===== src/rtl/abc_accumulator_pkg.sv =====
// rtl/abc_accumulator_pkg.sv - shared A*B+C parameters and accumulator types
package ABC_parameter;

    localparam int lenght = 8;

    typedef enum logic {
        ACCUM = 1'b0,
        HOLD  = 1'b1
    } acc_state_t;

    function automatic int acc_width(input int frame_len);
        return 2 * lenght + $clog2(frame_len);
    endfunction

endpackage


===== src/rtl/abc_accumulator.sv =====
// rtl/abc_accumulator.sv - sums FRAME_LEN multiply-add results into a valid/ready frame sum
module abc_accumulator
    import ABC_parameter::*;
#(
    parameter int  FRAME_LEN = 8,
    localparam int GUARD     = $clog2(FRAME_LEN),
    localparam int ACC_W     = acc_width(FRAME_LEN),
    localparam int CNT_W     = (FRAME_LEN > 1) ? $clog2(FRAME_LEN) : 1
) (
    input  logic               clk,
    input  logic               rst_n,
    input  logic [2*lenght-1:0] in_data,
    input  logic               in_valid,
    output logic               in_ready,
    output logic [ACC_W-1:0]   out_sum,
    output logic               out_valid,
    input  logic               out_ready,
    output logic [CNT_W-1:0]   sample_cnt
);

    acc_state_t       state;
    acc_state_t       state_next;
    logic [ACC_W-1:0] acc;
    logic [ACC_W-1:0] sum;
    logic             accept;
    logic             take;
    logic             frame_end;
    logic             slot_free;

    assign accept    = in_valid && in_ready;
    assign take      = out_valid && out_ready;
    assign frame_end = accept && (sample_cnt == CNT_W'(FRAME_LEN - 1));
    assign slot_free = !out_valid || out_ready;
    assign sum       = acc + ACC_W'(in_data);

    always_ff @(posedge clk) begin
        if (!rst_n) begin
            state <= ACCUM;
        end else begin
            state <= state_next;
        end
    end

    always_comb begin
        state_next = state;
        case (state)
            ACCUM: if (frame_end && !slot_free) state_next = HOLD;
            HOLD:  if (take) state_next = ACCUM;
            default: state_next = ACCUM;
        endcase
    end

    always_comb begin
        in_ready = (state == ACCUM);
    end

    // A frame completing against a busy slot parks its sum in acc until the slot is taken.
    always_ff @(posedge clk) begin
        if (!rst_n) begin
            acc        <= '0;
            sample_cnt <= '0;
            out_sum    <= '0;
            out_valid  <= 1'b0;
        end else begin
            case (state)
                ACCUM: begin
                    if (take) begin
                        out_valid <= 1'b0;
                    end
                    if (accept) begin
                        if (frame_end) begin
                            sample_cnt <= '0;
                            if (slot_free) begin
                                out_sum   <= sum;
                                out_valid <= 1'b1;
                                acc       <= '0;
                            end else begin
                                acc <= sum;
                            end
                        end else begin
                            acc        <= sum;
                            sample_cnt <= sample_cnt + CNT_W'(1);
                        end
                    end
                end
                HOLD: begin
                    if (take) begin
                        out_sum <= acc;
                        acc     <= '0;
                    end
                end
                default: ;
            endcase
        end
    end

    logic unused_guard;
    assign unused_guard = ^GUARD;

endmodule


===== config.mk =====
export PLATFORM = asap7
export DESIGN_NAME = abc_accumulator
export DESIGN_NICKNAME = d
export VERILOG_FILES = /design/src/rtl/abc_accumulator_pkg.sv /design/src/rtl/abc_accumulator.sv
export SDC_FILE = /design/constraint.sdc
export NUM_CORES = 1
export LEC_CHECK = 0
export BUFFER_PORTS_ARGS = -buffer_cell BUFx2_ASAP7_75t_R
export CAP_MARGIN = 30
export CORE_AREA = 1 1 13.5 13.7
export CORNER = BC
export CTS_CLUSTER_DIAMETER = 30
export DETAILED_ROUTE_END_ITERATION = 7
export DIE_AREA = 0 0 14.5 14.7
export PLACE_DENSITY = 0.57
export RECOVER_POWER = 50
export SLEW_MARGIN = 5
export SYNTH_ARGS = -nofsm -noshare
export SYNTH_HDL_FRONTEND = slang
export SYNTH_SLANG_ARGS = --single-unit

===== constraint.sdc =====
# times in ps, capacitances in fF
create_clock -name clk -period 590 [get_ports clk]
set_clock_uncertainty 5 [all_clocks]
set_input_delay 0 -clock clk [delete_from_list [all_inputs] [get_ports clk]]
set_output_delay 0 -clock clk [all_outputs]
set_load 2 [all_outputs]

==> reports/metrics.cfg <==
[floorplanning]
num_rows = 46
die_w_um = 14.5
core_region_area_um2 = 155
die_y_um = 14.7
io_pins = 44
start_util_pct = 30.4
die-area_um2 = 213

[placed_design]
gp_congestion = 0.530
io_buffers = 43
hpwl_um = 731
dp_slack_ps = 256

[logic_synthesis]
seq_area_frac_synth_pct = 26.6
avgSynthCellArea_um2 = 0.121
yosys_warnings = 1
syn_inst = 390
ys.flop_type = DFFHQNx1
synth-async-reset-ratio_pct = 0
synth.ff_latch_count = 43
synth_fp_nets = 411
syn_area_um2 = 47.1
synth_cell_types = 40

[power_and_ir_drop]
powerDensity_nw_per_um2 = 6160
ir_worst_vdd_v = 0.00156
p_total_mw = 0.328
p_leak_nw = 35.2

[cts]
numCtsBuffers = 5
h-tree-depth = 2
clock-sinks = 43
clk_path_buf_depth = 2
cts_tree = built
cts-root-buf = BUFx4
insertion_delay_ps = 45
clkTransAtPathRegs_ps = 20

[hold_path]
min_path_type = input port to flip-flop
min-delay-start = rst_n

[global_routing]
grt_max_degree = 49
overflow = 0
grt_pass1_wl_um = 1600
grt_pass1_vias = 3382
grt.total_usage_pct = 5.76

[critical_path]
criticalPathCategory = flip-flop to flip-flop
endpoint_kind = flip-flop
cp_max_fo = 43
timing.rr.start = state
crit_arrival_ps = 400
cp-start-kind = flip-flop
required_ps = 627
ff2ff_setup_slack_ps = 227
cp-startpoint = state

[sta]
finalCriticalPeriod_ps = 363
slew_viol_final = 0
fin_crit_sh_pct = 61.5
max_slew.worst_pin.slew_ps = 157
finalSetupViolCount = 0
whs_ps = 0.389
slew_headroom_pct = 51.0
fmax_mhz = 2760
setup_tns_ps = 0
layout_setup_ws_ps = 227
hold_viol = 0
rsz0062_at_grt = no

[detailed_routing]
route.final.wire_length_um = 985
routedWlPerCell_um = 1.87
drt_pre_antenna_iters = 4
vias = 3541
drc = 0
drt_iter0_markers = 64
vias_per_cell = 6.72
ant_nets = 0

[final_layout]
area_growth_pct = 13.0
seq_area_um2 = 12.5
utilization_pct = 34.3
drive_gt1_share_pct = 40.7
num-fill-cells = 764
multi_input_area_um2 = 30.7
antenna_cells = 0
layout.nets = 455

[status]
status = complete, no violations

[run]
drv_cap = 0

cells by family (layout without fill, tap and decap cells):
group | Yosys count | in the layout | synth area share, %
flops | 43 | 43 | 26.6
simple gates | 125 | 125 | 24.6
xor+xnor | 28 | 28 | 9.59
compound gates | 113 | 113 | 28.6
fa+ha+maj | 8 | 8 | 2.38
buf+inv | 73 | 118 | 8.17
synthesized netlist by cell type (13+ instances only):
master / count / area share, %
AND2x2: 29 / 5.4
NOR2x1: 13 / 2.4
AO21x1: 20 / 3.7
DFFHQNx1: 43 / 27
BUFx2: 13 / 2.0
OA21x2: 20 / 4.3
AND3x1: 21 / 3.9
XNOR2x2: 22 / 7.5
OA211x2: 19 / 4.7
NAND2x1: 23 / 4.3
AO22x1: 13 / 3.6
INVx1: 55 / 5.1
power breakdown:
part           total (mW)  internal [mW]  switching (mW)
Clock              0.0746         0.0341          0.0405
Combinational       0.126         0.0658          0.0603
Sequential          0.127          0.119         0.00785
worst max-delay path, stage by stage (launching register included):
cell and delay (ps):
DFFHQNx1 37, BUFx2 59, NAND2x1 31, OR3x1 32
OR2x2 25, OAI21x1 10, OAI21x1 59, AND3x2 46
AND2x2 21, AO32x1 21
state kept, by name, indices dropped and copies added (netlist names):
| name | count |
|---|---|
| out_valid | 1 |
| sample_cnt | 3 |
| state | 1 |
| out_sum | 19 |
| acc | 19 |
layout by cell type (no fill, tap or decap), drive strengths merged, types with 2 or more instances in the layout:
master   n
XNOR2   24
AO22    13
OA21    20
NOR2    13
AND5     3
OR4      3
OA31     2
BUF     61
MAJ      7
AND3    22
AND4     9
AO32     5
OAI21   11
XOR2     4
OR3     11
OR2      6
INV     57
NAND2   24
DFFHQN  43
AO21    20
OA211   19
OAI22    2
AND2    29
OA22     2
AOI21    8
NOR3     3
AOI211   6
routing by layer:
metal / track usage [%] / vias up / wire length, µm
M7: 0 / - / 0
M6: 0 / 0 / 0
M5: 1.69 / 0 / 28
M4: 1.43 / 35 / 65
M3: 11.8 / 141 / 490
M2: 12.9 / 1928 / 401
M1: - / 1437 / -
per-stage QoR:
step	instance area [µm²]	instances
global placement	51.6	508
detailed placement	51.6	508
finish	53.2	527
global route	53.2	527
CTS	53.3	527
floorplan	47.1	390
layout make-up:
cell class              instances  share of cell area [%]
clock buffers                   6                    1.40
clock inverters                 2                   0.329
inverters                      55                    4.52
multi-input cells             274                    57.6
flip-flops and latches         43                    23.6
well taps                      92                    5.04
repair buffers                 55                    7.53
path summary, 6_finish.rpt:
| kind | end | cells past startpoint |
|---|---|---|
| setup reg to reg | acc[14] | 9 |
| setup / recovery | acc[14] | 9 |
| hold reg to reg | out_sum[1] | 1 |
| hold / removal | sample_cnt[2] | 2 |
repair_timing:
item	in CTS	in global routing
resized for setup	0	0
endpoints found under the hold margin	10	0
setup buffers	0	0
hold buffers	11	0
Power figures use the tool's default switching activity.
